### src/rtl/mips_mem_pkg.sv
// Memory-stage shared definitions: drain FSM encoding, byte-enable patterns,
// default store-buffer depth and the word-address helper.
package mips_mem_pkg;

   localparam int SB_DEPTH_DEFAULT = 4;

   typedef enum logic {
      ST_IDLE = 1'b0,
      ST_REQ  = 1'b1
   } sb_state_t;

   localparam logic [3:0] BE_WORD    = 4'b1111;
   localparam logic [3:0] BE_HALF_LO = 4'b0011;
   localparam logic [3:0] BE_HALF_HI = 4'b1100;
   localparam logic [3:0] BE_BYTE0   = 4'b0001;
   localparam logic [3:0] BE_BYTE1   = 4'b0010;
   localparam logic [3:0] BE_BYTE2   = 4'b0100;
   localparam logic [3:0] BE_BYTE3   = 4'b1000;

   function automatic logic [31:0] word_addr(input logic [31:0] a);
      return {a[31:2], 2'b00};
   endfunction

endpackage

### src/rtl/store_buffer_if.sv
// Store-request / data-memory write bundle for the store buffer.
// slave = the store buffer itself, master = pipeline plus memory environment.
interface store_buffer_if
   import mips_mem_pkg::*;
#(
   parameter int DEPTH = SB_DEPTH_DEFAULT
) ();

   logic                    st_valid;
   logic                    st_ready;
   logic [31:0]             st_addr;
   logic [31:0]             st_wdata;
   logic [3:0]              st_be;
   logic                    bus_req;
   logic                    bus_ack;
   logic [31:0]             bus_addr;
   logic [31:0]             bus_wdata;
   logic [3:0]              bus_be;
   logic                    sb_empty;
   logic [$clog2(DEPTH):0]  sb_count;

   modport slave (
      input  st_valid, st_addr, st_wdata, st_be, bus_ack,
      output st_ready, bus_req, bus_addr, bus_wdata, bus_be, sb_empty, sb_count
   );

   modport master (
      output st_valid, st_addr, st_wdata, st_be, bus_ack,
      input  st_ready, bus_req, bus_addr, bus_wdata, bus_be, sb_empty, sb_count
   );

endinterface

### src/rtl/store_buffer_lane_align.sv
// Replicates sub-word store data onto every byte lane so the enabled lanes
// carry the right bytes regardless of the address offset.
module store_lane_align
   import mips_mem_pkg::*;
(
   input  logic [31:0] i_st_wdata,
   input  logic [3:0]  i_st_be,
   output logic [31:0] o_aligned
);

   always_comb begin
      o_aligned = i_st_wdata;
      case (i_st_be)
         BE_HALF_LO, BE_HALF_HI:                    o_aligned = {2{i_st_wdata[15:0]}};
         BE_BYTE0, BE_BYTE1, BE_BYTE2, BE_BYTE3:    o_aligned = {4{i_st_wdata[7:0]}};
         default:                                   o_aligned = i_st_wdata;
      endcase
   end

endmodule

### src/rtl/store_buffer.sv
// Write-back store buffer: FIFO of aligned stores drained to data memory with
// a req/ack handshake. Optional tail merging is built when STORE_BUFFER_MERGE_EN is defined.
module store_buffer
   import mips_mem_pkg::*;
#(
   parameter int DEPTH = SB_DEPTH_DEFAULT
) (
   input  logic          clk,
   input  logic          reset_n,
   store_buffer_if.slave sb_if
);

   localparam int PW = $clog2(DEPTH);
   localparam int CW = PW + 1;

   logic [31:0]   r_ent_addr [DEPTH];
   logic [31:0]   r_ent_data [DEPTH];
   logic [3:0]    r_ent_be   [DEPTH];
   logic [PW-1:0] r_wptr;
   logic [PW-1:0] r_rptr;
   logic [CW-1:0] r_count;
   sb_state_t     r_state;
   logic          r_bus_req;
   logic [31:0]   r_bus_addr;
   logic [31:0]   r_bus_wdata;
   logic [3:0]    r_bus_be;

   logic [31:0]   w_word_addr;
   logic [31:0]   w_aligned;
   logic          w_push;
   logic          w_pop;
   logic          w_append;
   logic [PW-1:0] w_wr_idx;
   logic [31:0]   w_wr_data;
   logic [3:0]    w_wr_be;
   logic [PW-1:0] w_wptr_next;
   logic [PW-1:0] w_rptr_next;
   logic [CW-1:0] w_count_next;
   sb_state_t     w_state_next;
   logic          w_bus_req_next;
   logic [31:0]   w_bus_addr_next;
   logic [31:0]   w_bus_wdata_next;
   logic [3:0]    w_bus_be_next;

   store_lane_align u_align (
      .i_st_wdata (sb_if.st_wdata),
      .i_st_be    (sb_if.st_be),
      .o_aligned  (w_aligned)
   );

   assign w_word_addr    = word_addr(sb_if.st_addr);
   assign sb_if.st_ready = (r_count != CW'(DEPTH));
   // A zero byte-enable store is handshaken but never occupies an entry.
   assign w_push         = sb_if.st_valid && sb_if.st_ready && (sb_if.st_be != 4'b0000);
   assign w_pop          = (r_state == ST_REQ) && sb_if.bus_ack;

`ifdef STORE_BUFFER_MERGE_EN
   logic [PW-1:0] w_tail;
   logic          w_merge;
   logic [31:0]   w_merge_data;

   // The tail may absorb a same-word store unless it is already on the bus.
   assign w_tail  = r_wptr - 1'b1;
   assign w_merge = w_push && (r_count != '0) && (r_ent_addr[w_tail] == w_word_addr)
                    && !(r_bus_req && (w_tail == r_rptr));

   // Lanes enabled by neither store are cleared so stale replicas never reach memory.
   for (genvar gi = 0; gi < 4; gi++) begin : g_merge_lane
      assign w_merge_data[8*gi +: 8] = sb_if.st_be[gi]         ? w_aligned[8*gi +: 8] :
                                       r_ent_be[w_tail][gi]    ? r_ent_data[w_tail][8*gi +: 8] :
                                                                 8'h00;
   end

   assign w_append  = w_push && !w_merge;
   assign w_wr_idx  = w_merge ? w_tail : r_wptr;
   assign w_wr_data = w_merge ? w_merge_data : w_aligned;
   assign w_wr_be   = w_merge ? (r_ent_be[w_tail] | sb_if.st_be) : sb_if.st_be;
`else
   assign w_append  = w_push;
   assign w_wr_idx  = r_wptr;
   assign w_wr_data = w_aligned;
   assign w_wr_be   = sb_if.st_be;
`endif

   assign w_wptr_next  = r_wptr + PW'(w_append);
   assign w_rptr_next  = r_rptr + PW'(w_pop);
   assign w_count_next = r_count + CW'(w_append) - CW'(w_pop);

   always_ff @(posedge clk) begin
      if (w_push) begin
         r_ent_addr[w_wr_idx] <= w_word_addr;
         r_ent_data[w_wr_idx] <= w_wr_data;
         r_ent_be[w_wr_idx]   <= w_wr_be;
      end
   end

   always_ff @(posedge clk or negedge reset_n) begin
      if (!reset_n) begin
         r_state     <= ST_IDLE;
         r_wptr      <= '0;
         r_rptr      <= '0;
         r_count     <= '0;
         r_bus_req   <= 1'b0;
         r_bus_addr  <= '0;
         r_bus_wdata <= '0;
         r_bus_be    <= '0;
      end else begin
         r_state     <= w_state_next;
         r_wptr      <= w_wptr_next;
         r_rptr      <= w_rptr_next;
         r_count     <= w_count_next;
         r_bus_req   <= w_bus_req_next;
         r_bus_addr  <= w_bus_addr_next;
         r_bus_wdata <= w_bus_wdata_next;
         r_bus_be    <= w_bus_be_next;
      end
   end

   always_comb begin
      w_state_next = r_state;
      case (r_state)
         ST_IDLE: if (w_count_next != '0) w_state_next = ST_REQ;
         ST_REQ:  if (w_pop && (w_count_next == '0)) w_state_next = ST_IDLE;
         default: w_state_next = ST_IDLE;
      endcase
   end

   // Outputs are loaded with next cycle's head; the entry being written this cycle
   // is forwarded so an empty-buffer push is presented one cycle later.
   always_comb begin
      w_bus_req_next   = 1'b0;
      w_bus_addr_next  = '0;
      w_bus_wdata_next = '0;
      w_bus_be_next    = '0;
      if (w_state_next == ST_REQ) begin
         w_bus_req_next = 1'b1;
         if (w_push && (w_wr_idx == w_rptr_next)) begin
            w_bus_addr_next  = w_word_addr;
            w_bus_wdata_next = w_wr_data;
            w_bus_be_next    = w_wr_be;
         end else begin
            w_bus_addr_next  = r_ent_addr[w_rptr_next];
            w_bus_wdata_next = r_ent_data[w_rptr_next];
            w_bus_be_next    = r_ent_be[w_rptr_next];
         end
      end
   end

   assign sb_if.bus_req   = r_bus_req;
   assign sb_if.bus_addr  = r_bus_addr;
   assign sb_if.bus_wdata = r_bus_wdata;
   assign sb_if.bus_be    = r_bus_be;
   assign sb_if.sb_empty  = (r_count == '0);
   assign sb_if.sb_count  = r_count;

endmodule

### src/flat_wrapper.sv
// flat-port wrapper written by rule: the top's interface ports become plain ports
module store_buffer_flat import mips_mem_pkg::*;
#(
   parameter int DEPTH = SB_DEPTH_DEFAULT
)
  (clk, reset_n, sb_if_st_valid, sb_if_st_addr, sb_if_st_wdata, sb_if_st_be, sb_if_bus_ack, sb_if_st_ready, sb_if_bus_req, sb_if_bus_addr, sb_if_bus_wdata, sb_if_bus_be, sb_if_sb_empty, sb_if_sb_count);
  store_buffer_if #(.DEPTH(DEPTH)) sb_if_i ();
  input  logic clk;
  input  logic reset_n;
  input wire logic [$bits(sb_if_i.st_valid)-1:0] sb_if_st_valid;
  input wire logic [$bits(sb_if_i.st_addr)-1:0] sb_if_st_addr;
  input wire logic [$bits(sb_if_i.st_wdata)-1:0] sb_if_st_wdata;
  input wire logic [$bits(sb_if_i.st_be)-1:0] sb_if_st_be;
  input wire logic [$bits(sb_if_i.bus_ack)-1:0] sb_if_bus_ack;
  output wire logic [$bits(sb_if_i.st_ready)-1:0] sb_if_st_ready;
  output wire logic [$bits(sb_if_i.bus_req)-1:0] sb_if_bus_req;
  output wire logic [$bits(sb_if_i.bus_addr)-1:0] sb_if_bus_addr;
  output wire logic [$bits(sb_if_i.bus_wdata)-1:0] sb_if_bus_wdata;
  output wire logic [$bits(sb_if_i.bus_be)-1:0] sb_if_bus_be;
  output wire logic [$bits(sb_if_i.sb_empty)-1:0] sb_if_sb_empty;
  output wire logic [$bits(sb_if_i.sb_count)-1:0] sb_if_sb_count;
  assign sb_if_i.st_valid = sb_if_st_valid;
  assign sb_if_i.st_addr = sb_if_st_addr;
  assign sb_if_i.st_wdata = sb_if_st_wdata;
  assign sb_if_i.st_be = sb_if_st_be;
  assign sb_if_i.bus_ack = sb_if_bus_ack;
  assign sb_if_st_ready = sb_if_i.st_ready;
  assign sb_if_bus_req = sb_if_i.bus_req;
  assign sb_if_bus_addr = sb_if_i.bus_addr;
  assign sb_if_bus_wdata = sb_if_i.bus_wdata;
  assign sb_if_bus_be = sb_if_i.bus_be;
  assign sb_if_sb_empty = sb_if_i.sb_empty;
  assign sb_if_sb_count = sb_if_i.sb_count;
  store_buffer #(.DEPTH(DEPTH)) u_core (.clk(clk), .reset_n(reset_n), .sb_if(sb_if_i));
endmodule
### config.mk
export PLATFORM = asap7
export DESIGN_NAME = store_buffer_flat
export DESIGN_NICKNAME = d
export VERILOG_FILES = /design/src/rtl/mips_mem_pkg.sv /design/src/rtl/store_buffer_if.sv /design/src/rtl/store_buffer_lane_align.sv /design/src/rtl/store_buffer.sv /design/src/flat_wrapper.sv
export SDC_FILE = /design/constraint.sdc
export NUM_CORES = 1
export LEC_CHECK = 0
export BUFFER_PORTS_ARGS = -buffer_cell BUFx2_ASAP7_75t_R
export CAP_MARGIN = 15
export CORE_MARGIN = 2
export CORE_UTILIZATION = 40
export CORNER = TC
export DETAILED_ROUTE_END_ITERATION = 16
export GPL_TIMING_DRIVEN = 0
export PLACE_DENSITY_LB_ADDON = 0.25
export SLEW_MARGIN = 25
export SYNTH_ARGS = -nofsm -noshare
export SYNTH_HDL_FRONTEND = slang
export SYNTH_SLANG_ARGS = --single-unit
export TNS_END_PERCENT = 100
### constraint.sdc
# times in ps, capacitances in fF
create_clock -name clk -period 700 [get_ports clk]
set_input_delay 35 -clock clk [delete_from_list [all_inputs] [get_ports clk]]
set_output_delay 35 -clock clk [all_outputs]
set_load 5 [all_outputs]
Yosys cells after proc, flatten, opt, wreduce, memory -nomap -nowiden:

Memories as Yosys holds them, arrays and structs flattened.
Cells that the tools add are included.

* logic and storage cells: 48
* flip-flop bits (word level): 77
* bits in read-only memories: 0
* memory bits (writable): 264
* bits of input ports: 72
* output and inout port bits: 74
* memories: 3
* bits in latches: 0

Memory list
* u_core.r_ent_data: words 4, width 32, rd ports 1, clocked after memory_dff 0, write ports 1, RTL line store_buffer.sv:17 `logic [31:0] r_ent_data [DEPTH];`
* u_core.r_ent_addr: words 4, width 30, rd ports 1, clocked after memory_dff 0, write ports 1, RTL line store_buffer.sv:16 `logic [31:0] r_ent_addr [DEPTH];`
* u_core.r_ent_be: words 4, width 4, rd ports 1, clocked after memory_dff 0, write ports 1, RTL line store_buffer.sv:18 `logic [3:0] r_ent_be [DEPTH];`

* shift operators: 0
* divide/modulo/power cells: 0
* add/sub/neg operators: 4
* order comparisons: 0
* equality and inequality tests: 8
* bitwise gates (word level): 1
* mux-type cells: 13
* reduce and logical (&&, ||, !) cells: 11
* multiply operators: 0

Operators with widths (count)
* $mux W32: 4
* $pmux W32 S2: 1
* $eq A4 B2 Y1 const B: 2
* $eq A4 B4 Y1 const B: 2
* $mux W4: 2
* $logic_not A3 Y1: 2
* $logic_and A1 B1 Y1: 5
* $mux W1: 5
* $add A2 B1 Y2: 2
* $eq A4 B1 Y1 const B: 1
* $eq A4 B3 Y1 const B: 1
* $reduce_bool A4 Y1: 1
* $reduce_or A4 Y1: 1
* $add A3 B1 Y3: 1
* $ne A3 B3 Y1 const B: 1
* $reduce_bool A3 Y1: 1
* $sub A3 B1 Y3: 1
* $eq A2 B2 Y1: 1
* $pmux W1 S2: 1
* $reduce_or A2 Y1: 1
* $not A1 Y1: 1

Logic depth before layout (Yosys ltp):

Gate-level depths: netlist (run 1).

* word-level depth: 10
* gate-level depth with buffers: 13
* depth with buffers taken out: 8

Cells and area by module:

A second synthesis (run 1) with hierarchy kept.

* cells, all modules: 1580
* area, all modules: 222.928 um^2

Modules (own cells, without submodules)
* store_buffer: area an instance 216.688 um^2, times used 1, cells each 1517, sequential area each 105.034 um^2
* store_lane_align: area an instance 6.240 um^2, times used 1, cells each 63, sequential area each 0.000 um^2

Worst setup path after synthesis (run 1):

No wires, ideal clock.

* path type: register -> register
* from: register u_core.r_count[1], in the netlist u_core.sb_if.sb_count[1]
* to: register u_core.r_bus_addr[16], in the netlist u_core.sb_if.bus_addr[16]
* path slack: 245.3 ps
* cell stages (with the launch flop): 13
* buffers on the path: 4
* period minus slack after synthesis: 454.7 ps
* data arrival time: 446.2 ps
* setup time: 8.5 ps
* data required time: 691.5 ps
* cell sequence: DFFASRHQNx1 -> AND2x2 -> AOI221x1 -> BUFx2 -> BUFx2 -> AND3x1 -> FAx1 -> OA21x2 -> NAND2x1 -> OR3x1 -> BUFx3 -> BUFx3 -> OA211x2

* longest elaborated chain between the ends: 10
* elaborated cells between the ends (all ways): 14
* classes of those cells: add/sub (2); eq/ne (1); mux (5); reduce/logical (6)

Ends and longest elaborated chain
* start: declaration: RTL line store_buffer.sv:21 `logic [CW-1:0] r_count;`
* start signal: assignment: RTL line store_buffer.sv:111 `r_count <= w_count_next;`
* $ne A3 B3 Y1: RTL line store_buffer.sv:52 `assign sb_if.st_ready = (r_count != CW'(DEPTH));`
* $logic_and A1 B1 Y1 (2 in a row): RTL line store_buffer.sv:54 `assign w_push = sb_if.st_valid && sb_if.st_ready && (sb_if.st_be != 4'b0000);`
* $add A3 B1 Y3: RTL line store_buffer.sv:87 `assign w_count_next = r_count + CW'(w_append) - CW'(w_pop);`
* $sub A3 B1 Y3: RTL line store_buffer.sv:87
* $logic_not A3 Y1: RTL line store_buffer.sv:123 `ST_REQ: if (w_pop && (w_count_next == '0)) w_state_next = ST_IDLE;`
* $logic_and A1 B1 Y1: RTL line store_buffer.sv:123
* $mux W1: RTL line store_buffer.sv:123
* $pmux W1 S2: RTL line store_buffer.sv:121 `case (r_state)`
* $mux W32 *: RTL line store_buffer.sv:135 `if (w_state_next == ST_REQ) begin`
* named net u_core.w_bus_addr_next[16]: RTL line store_buffer.sv:41 `logic [31:0] w_bus_addr_next;`
* end signal: assignment: RTL line store_buffer.sv:113 `r_bus_addr <= w_bus_addr_next;`
* end: declaration: RTL line store_buffer.sv:24 `logic [31:0] r_bus_addr;`

Mark *: on every way through the listed nets, which the timed path passes. The rest lies on a longest branch.

Worst setup path after layout (run 1):

* from: register u_core.r_count[1], in the netlist u_core.sb_if.sb_count[1]
* to: register u_core.r_bus_wdata[16], in the netlist u_core.sb_if.bus_wdata[16]

* longest elaborated chain between the ends: 10
* elaborated cells between the ends (all ways): 14
* classes of those cells: add/sub (2); eq/ne (1); mux (5); reduce/logical (6)

Ends and longest elaborated chain
* $ne A3 B3 Y1: RTL line store_buffer.sv:52
* $logic_and A1 B1 Y1 (2 in a row): RTL line store_buffer.sv:54
* $add A3 B1 Y3: RTL line store_buffer.sv:87
* $sub A3 B1 Y3: RTL line store_buffer.sv:87
* $logic_not A3 Y1: RTL line store_buffer.sv:123
* $logic_and A1 B1 Y1: RTL line store_buffer.sv:123
* $mux W1: RTL line store_buffer.sv:123
* $pmux W1 S2: RTL line store_buffer.sv:121
* $mux W32 *: RTL line store_buffer.sv:135
* named net u_core.w_bus_wdata_next[16]: RTL line store_buffer.sv:42 `logic [31:0] w_bus_wdata_next;`
* end signal: assignment: RTL line store_buffer.sv:114 `r_bus_wdata <= w_bus_wdata_next;`
* end: declaration: RTL line store_buffer.sv:25 `logic [31:0] r_bus_wdata;`

Marked as above.

==> run metrics, run 1 <==
buffer depth of the longest clock path=3; fill cell total of the finished layout=3123; number of global-route vias before repair=17100; arrival time reported for the critical path endpoint=606 ps; CTS tree=built; routed vias=19000; post-synthesis instance total=1838; CTS root buf=BUFx8_ASAP7_75t_R; final layout net count=2235; leading post-synthesis cells by cell area=DFFHQNx1_ASAP7_75t_R (31%), DFFASRHQNx1_ASAP7_75t_R (11%), AO21x1_ASAP7_75t_R (8.6%); RSZ-0062 raised after global routing=false; clock latency of the later-clocked register in the worst-skew pair=92 ps; average wire per standard cell=2.89 um; Final min period=539 ps; setup violation total in the final timing report=0; kind of capture point of the worst setup path=register; Layout area overhead=13.9%; total of flip-flops plus latches after synthesis=338; relative slew slack=0.717; share of the synthesized area in the top cell type=0.314; first-pass GRT wire length=10100 um; combined global-route utilization of all metal layers=0.0959; global placement routability congestion=0.589; clock buffer count from CTS=20; status=complete, no violations; most used flip-flop cell after synthesis=DFFHQNx1_ASAP7_75t_R; hold violation count in the final report=0; Setup Total Neg Slack=0 ps; Post-route DRC=0; Worst-path clk slew=20 ps; post-synth top area cell=DFFHQNx1_ASAP7_75t_R; slew at the pin closest to its max-slew limit=90.5 ps; CP Class=reg -> reg; HPWL after detailed placement=4930 um; final-report max-slew violation count=0; remaining number of nets flagged by the antenna check after routing=0; average instance area after synthesis=0.133 sq um; number of H-tree levels=1; GRT overflow=0; startpoint types=register; Die X=28.7 um; CTS sink cnt=338; num rows=91; router iterations before antenna repair=4; maximum clock skew at final layout=9.69 ps; number of max-capacitance violations reported=0; Yosys Warn Count=1; pin count of the biggest net entering global routing=32; number of distinct library cells after synthesis=38; setup bufs post-CTS=0; leakage power summed over all cells=211 nW; cell area after technology mapping=245 sq um; DIE AREA=826 sq um; share of the core filled with cells in the final layout=0.460; post-CTS sizing=0; total wirelength of the detailed-routed design=6830 um; Worst EP required=767 ps; starting density of the core=0.404; worst min-delay path category=in -> reg; Max FO, Critical Path=10; PwrDens=13000 nW/um^2; drt via density=8.06; standard cell core area=606 sq um; combined flip-flop and latch cell area=105 sq um; I/O pin cnt=146; async set-reset flop share out of synthesis=0.219; Worst R2R Setup Slack=161 ps; post-route clock period utilization=0.770; die extent in y=28.7 um; Ant. Diodes=0; worst supply voltage drop on vdd=3180 uV; area of the multi-input gates=116 sq um; share of final-layout standard cells stronger than drive strength 1=0.324; fmax=1860 MHz; Iter 0 DRT Violations=536; # port buffers=132; share of synthesized area occupied by flip-flops and latches=0.429
==> repair_timing <==
action	CTS	global route
hold buffers	94	0
endpoints found under the setup margin	0	0
endpoints found under the hold margin	244	0
==> layout make-up <==
class                           count  area share
Tap cell                          182      0.0190
Clock buffer                       30      0.0272
Buffer                            194      0.0543
Clock inverter                      6     0.00287
Sequential cell                   338       0.376
Tie cell                           76      0.0119
Multi-Input combinational cell   1115       0.417
Timing Repair Buffer              228      0.0614
Inverter                          189      0.0299
==> worst max-delay path, cell delays in order (launching register included) <==
cell                     delay [ps]
DFFASRHQNx1_ASAP7_75t_R          80
AND2x2_ASAP7_75t_R               40
AOI221x1_ASAP7_75t_R             26
BUFx2_ASAP7_75t_R                44
BUFx2_ASAP7_75t_R                43
AND3x1_ASAP7_75t_R               39
FAx1_ASAP7_75t_R                 61
OA21x2_ASAP7_75t_R               31
NAND2x1_ASAP7_75t_R              13
OR3x1_ASAP7_75t_R                28
BUFx3_ASAP7_75t_R                36
BUFx3_ASAP7_75t_R                38
OA221x2_ASAP7_75t_R              29
==> sequential cells by signal, summed over array words and instances (netlist names) <==
name / flops
u_core.sb_if.bus_be: 4
u_core.sb_if.bus_addr: 30
u_core.sb_if.bus_wdata: 32
u_core.r_ent_be: 16
u_core.sb_if.sb_count: 3
u_core.r_wptr: 2
u_core.sb_if.bus_req: 1
u_core.r_ent_data: 128
u_core.r_ent_addr: 120
u_core.r_rptr: 2
==> through the flow <==
step	total power [mW]	setup WS, ps	cell area, sq um	cells	hold WS, ps
finish	3.63	161	279	2358	2.56
global placement	3.17	175	263	2226	64.6
CTS	3.63	169	279	2358	0.267
floorplan	2.84	245	248	1912	13.8
global route	3.74	146	279	2358	0.837
detailed placement	3.19	174	264	2228	45.4
==> worst paths after layout <==
check	startpoint	end	depth (start not counted)
setup / recovery	u_core.sb_if.sb_count[1]	u_core.sb_if.bus_wdata[16]	12
hold / removal	sb_if_st_addr[21]	u_core.r_ent_addr[1][19]	4
setup reg to reg	u_core.sb_if.sb_count[1]	u_core.sb_if.bus_wdata[16]	12
hold reg to reg	u_core.r_ent_data[1][28]	u_core.r_ent_data[1][28]	2
max in group asynchronous	reset_n	u_core.sb_if.bus_addr[26]	5
min in group asynchronous	reset_n	u_core.sb_if.bus_addr[17]	5
==> cell usage in the layout (no fill, tap or decap), drive strengths merged <==
cell type,netlist,layout
AND2,47,47
AND3,72,72
AND4,78,78
AO21,242,242
AO22,8,8
AO221,1,1
AO222,16,16
AO32,65,65
AOI21,3,3
AOI211,66,66
AOI221,1,1
BUF,194,452
CKINVDC,0,1
DFFASRHQN,74,74
DFFHQN,264,264
FA,1,1
INV,189,194
NAND2,103,103
NOR2,92,92
OA21,102,102
OA211,42,42
OA22,1,1
OA221,24,24
OA31,2,2
OA33,1,1
OAI21,25,25
OR2,1,1
OR3,115,115
TIEHI,1,74
TIELO,1,2
XNOR2,5,5
XOR2,2,2
==> power breakdown <==
group,switching (mW),internal (mW)
sequential,0.160,1.10
combinational,1.03,0.898
clock,0.210,0.230
total,1.40,2.23
==> synth_stat cells (all sizes together) (2+ instances only) <==
library cell    n
OA221          24
OAI21          25
OA21          102
AO21          242
NOR2           92
AO222          16
OA31            2
DFFASRHQN      74
AO22            8
XNOR2           5
OA211          42
BUF           194
OR3           115
NAND2         103
AOI21           3
XOR2            2
AO32           65
AND3           72
AOI211         66
DFFHQN        264
AND4           78
INV           189
AND2           47
==> kinds of logic after synthesis <==
logic type / after synthesis / share of synthesized area
simple gates: 508 / 0.186
buf+inv: 383 / 0.0959
other cells: 2 / 0.000357
compound gates: 599 / 0.283
fa+ha+maj: 1 / 0.000833
xor+xnor: 7 / 0.00464
flops: 338 / 0.429
==> layer usage <==
metal  vias up  GRT usage  routed length [um]
M5           2     0.0182                 203
M2       10600      0.234                2660
M7           -          0                   0
M6           2          0                   0
M4         158     0.0184                 699
M3        1245      0.195                3260
M1        7003          -                   -
Note: power is estimated with default switching activity, not from simulation.
==> run 2: changes to the inputs <==
Settings changed: ABC_AREA set to 1.
Clock period 700 ps to 510 ps, I/O delays scaled along.
==> run 2 against run 1 <==
  * Synthesized cell count increased by 4.5%
  * Largest cell class unchanged
  * Area after synthesis increased by 6.4%
  * Critical endpoint is now u_core.sb_if.bus_wdata[15]
  * Clock skew decreased by 1.3 ps
  * Register-to-register slack got worse by 86 ps
  * Final area increased by 8.1%
  * Total power increased by 46%
  * Final cell count increased by 8.9%
  * Hold slack improved by 2.0 ps
==> run metrics, run 2 <==
cell area after technology mapping=261 sq um (was 245 sq um); cells along the critical path=NAND2x1 > OAI21x1 > NOR2x2 > AND2x2 > FAx1 > INVx1 > AO21x1 > NOR3x2 > BUFx6f > BUFx6f > AOI21x1 (was AND2x2 > AOI221x1 > BUFx2 > BUFx2 > AND3x1 > FAx1 > OA21x2 > NAND2x1 > OR3x1 > BUFx3 > BUFx3 > OA221x2); number of max-capacitance violations reported=0 (unchanged); DIE AREA=872 sq um (was 826 sq um); slew at the pin closest to its max-slew limit=119 ps (was 90.5 ps); share of synthesized area occupied by flip-flops and latches=0.403 (was 0.429); cell with the most instances on the worst path=BUFx6f_ASAP7_75t_R; most common cell after layout, fill and taps aside=BUFx2_ASAP7_75t_R (unchanged); Worst EP required=576 ps (was 767 ps); clock buffer count from CTS=21 (was 20); Worst Hold Slack=4.58 ps (was 2.56 ps); startpoint types=register (unchanged); Post-Place Cells=2357 (was 2228); relative slew slack=0.629 (was 0.717); Iter 0 DRT Violations=220 (was 536); GRT overflow=0 (unchanged); total wirelength of the detailed-routed design=6950 um (was 6830 um); final-report max-slew violation count=0 (unchanged); number of distinct library cells after synthesis=30 (was 38); Die X=29.5 um (was 28.7 um); Biggest register=u_core.r_ent_data (unchanged); Layout area overhead=15.8% (was 13.9%); leading cell types in the layout, fill and taps excluded=BUFx2_ASAP7_75t_R (440), AOI21x1_ASAP7_75t_R (338), NOR2x1_ASAP7_75t_R (267), AO21x1_ASAP7_75t_R (265), DFFHQNx1_ASAP7_75t_R (264) (was BUFx2_ASAP7_75t_R (383), DFFHQNx1_ASAP7_75t_R (264), AO21x1_ASAP7_75t_R (242), INVx1_ASAP7_75t_R (186), OR3x1_ASAP7_75t_R (115)); status=complete, no violations (unchanged); setup violation total in the final timing report=0 (unchanged); starting density of the core=0.408 (was 0.404); post-route cell area=302 sq um (was 279 sq um); post-synthesis instance total=1920 (was 1838); Worst-path clk slew=16 ps (was 20 ps); Worst path max stage delay=85 ps (was 80 ps); post-synth top area cell=DFFHQNx1_ASAP7_75t_R (unchanged); Final min period=435 ps (was 539 ps); leading post-synthesis cells by cell area=DFFHQNx1_ASAP7_75t_R (30%), AOI21x1_ASAP7_75t_R (15%), DFFASRHQNx1_ASAP7_75t_R (11%) (was DFFHQNx1_ASAP7_75t_R (31%), DFFASRHQNx1_ASAP7_75t_R (11%), AO21x1_ASAP7_75t_R (8.6%)); combined global-route utilization of all metal layers=0.0935 (was 0.0959); PwrDens=17600 nW/um^2 (was 13000 nW/um^2); standard cell core area=639 sq um (was 606 sq um); kind of capture point of the worst setup path=register (unchanged); CTS sink cnt=338 (unchanged); M2 Wirelength=2800 um (was 2660 um); maximum clock skew at final layout=8.35 ps (was 9.69 ps); share of the synthesized area in the top cell type=0.295 (was 0.314); hold violation count in the final report=0 (unchanged); Max FO, Critical Path=10 (unchanged); cell area after placement=281 sq um (was 264 sq um); Yosys Warn Count=1 (unchanged); fmax=2300 MHz (was 1860 MHz); post-layout total power=5.31 mW (was 3.63 mW); I/O pin cnt=146 (unchanged); Ant. Diodes=0 (unchanged); first-pass GRT wire length=10300 um (was 10100 um); pin count of the biggest net entering global routing=29 (was 32); worst supply voltage drop on vdd=6920 uV (was 3180 uV); number of global-route vias before repair=17400 (was 17100); number of H-tree levels=1 (unchanged); leakage power summed over all cells=228 nW (was 211 nW); async set-reset flop share out of synthesis=0.219 (unchanged); share of final-layout standard cells stronger than drive strength 1=0.234 (was 0.324); Setup Total Neg Slack=0 ps (unchanged); worst min-delay path category=in -> reg (unchanged); CTS root buf=BUFx8_ASAP7_75t_R (unchanged); max reg flops=128 (unchanged); router iterations before antenna repair=4 (unchanged); average wire per standard cell=2.71 um (was 2.89 um); buffer depth of the longest clock path=3 (unchanged); die extent in y=29.5 um (was 28.7 um); post-CTS sizing=0 (unchanged); most frequent cells after synthesis=AOI21x1_ASAP7_75t_R (338), NOR2x1_ASAP7_75t_R (267), AO21x1_ASAP7_75t_R (265) (was DFFHQNx1_ASAP7_75t_R (264), AO21x1_ASAP7_75t_R (242), INVx1_ASAP7_75t_R (186)); final layout net count=2394 (was 2235); drt via density=7.41 (was 8.06); Post-route DRC=0 (unchanged); post-route clock period utilization=0.853 (was 0.770); average instance area after synthesis=0.136 sq um (was 0.133 sq um); RSZ-0062 raised after global routing=false (unchanged); # port buffers=128 (was 132); arrival time reported for the critical path endpoint=500 ps (was 606 ps); HPWL after detailed placement=4890 um (was 4930 um); routed vias=19000 (about the same); Non-Filler Instances=2568 (was 2358); Critical-path top delay cell=DFFASRHQNx1_ASAP7_75t_R (unchanged); global placement routability congestion=0.567 (was 0.589); wire length on M4=640 um (was 699 um); remaining number of nets flagged by the antenna check after routing=0 (unchanged); leading cell type by number of instances after synthesis=AOI21x1_ASAP7_75t_R (was DFFHQNx1_ASAP7_75t_R); M3 Wirelength=3370 um (was 3260 um); CTS tree=built (unchanged); num rows=93 (was 91); CP Class=reg -> reg (unchanged); clock latency of the later-clocked register in the worst-skew pair=91 ps (was 92 ps); most used flip-flop cell after synthesis=DFFHQNx1_ASAP7_75t_R (unchanged); total of flip-flops plus latches after synthesis=338 (unchanged)
## run 2: through the flow
step | util | worst slack, ps
5_1_grt | 0.473 | 58.7
2_1_floorplan | - | 141
3_3_place_gp | 0.438 | 87.6
4_1_cts | 0.472 | 81.5
3_5_place_dp | 0.440 | 84.6
6_report | 0.473 | 75.2
## run 2: timing repair
action | in CTS | in global routing
hold buffers | 172 | 2
setup endpoints to repair | 0 | 0
setup buffers | 0 | 0
hold endpoints to repair | 382 | 4
## run 2: path summary, 6_finish.rpt
path                                               start                         end  slack, ps  cells past startpoint
worst max-delay path            u_core.sb_if.sb_count[1]  u_core.sb_if.bus_wdata[15]         75                     11
worst min-delay path                  sb_if_st_wdata[19]    u_core.r_ent_data[3][19]          5                      5
worst max register to register  u_core.sb_if.sb_count[1]  u_core.sb_if.bus_wdata[15]         75                     11
worst min register to register   u_core.r_ent_addr[2][9]     u_core.r_ent_addr[2][9]         73                      2
max in group asynchronous                        reset_n  u_core.sb_if.bus_wdata[21]        403                      6
min in group asynchronous                        reset_n   u_core.sb_if.bus_addr[22]          7                      5
## run 2: kinds of logic after synthesis
| group | Yosys count | synth area share |
|---|---|---|
| buffers and inverters | 269 | 0.0716 |
| other | 2 | 0.000336 |
| AOI/OAI and AO/OA | 753 | 0.307 |
| DFF | 338 | 0.403 |
| and+or+nand+nor | 547 | 0.211 |
| xor gates and xnor gates | 10 | 0.00615 |
| adders and majority gates | 1 | 0.000783 |
## run 2: critical path, delay by kind of cell (launching register included)
family | cells | cell delay, ps
compound gates | 3 | 69
fa+ha+maj | 1 | 40
buf+inv | 3 | 78
flops | 1 | 85
simple gates | 4 | 124
## run 2: layout make-up
cell class	count	area, sq um
Inverter	89	4.01
Multi-Input combinational cell	1311	137
Tap cell	233	6.79
Clock inverter	4	0.452
Sequential cell	338	105
Timing Repair Buffer	304	22.7
Buffer	180	14.7
Clock buffer	33	7.96
Fill cell	3216	337
Tie cell	76	3.32
## run 2: report_power, final
part	switching (mW)	internal, mW
registers	0.311	1.49
logic	1.77	1.13
clock network	0.289	0.326
total	2.37	2.94
## run 2: routing by layer
layer	vias up	track usage	part of all wire
M1	7068	-	-
M2	10800	0.225	0.40
M3	1097	0.193	0.49
M4	105	0.0229	0.092
M5	0	0.0120	0.020
M6	0	0	0
M7	-	0	0
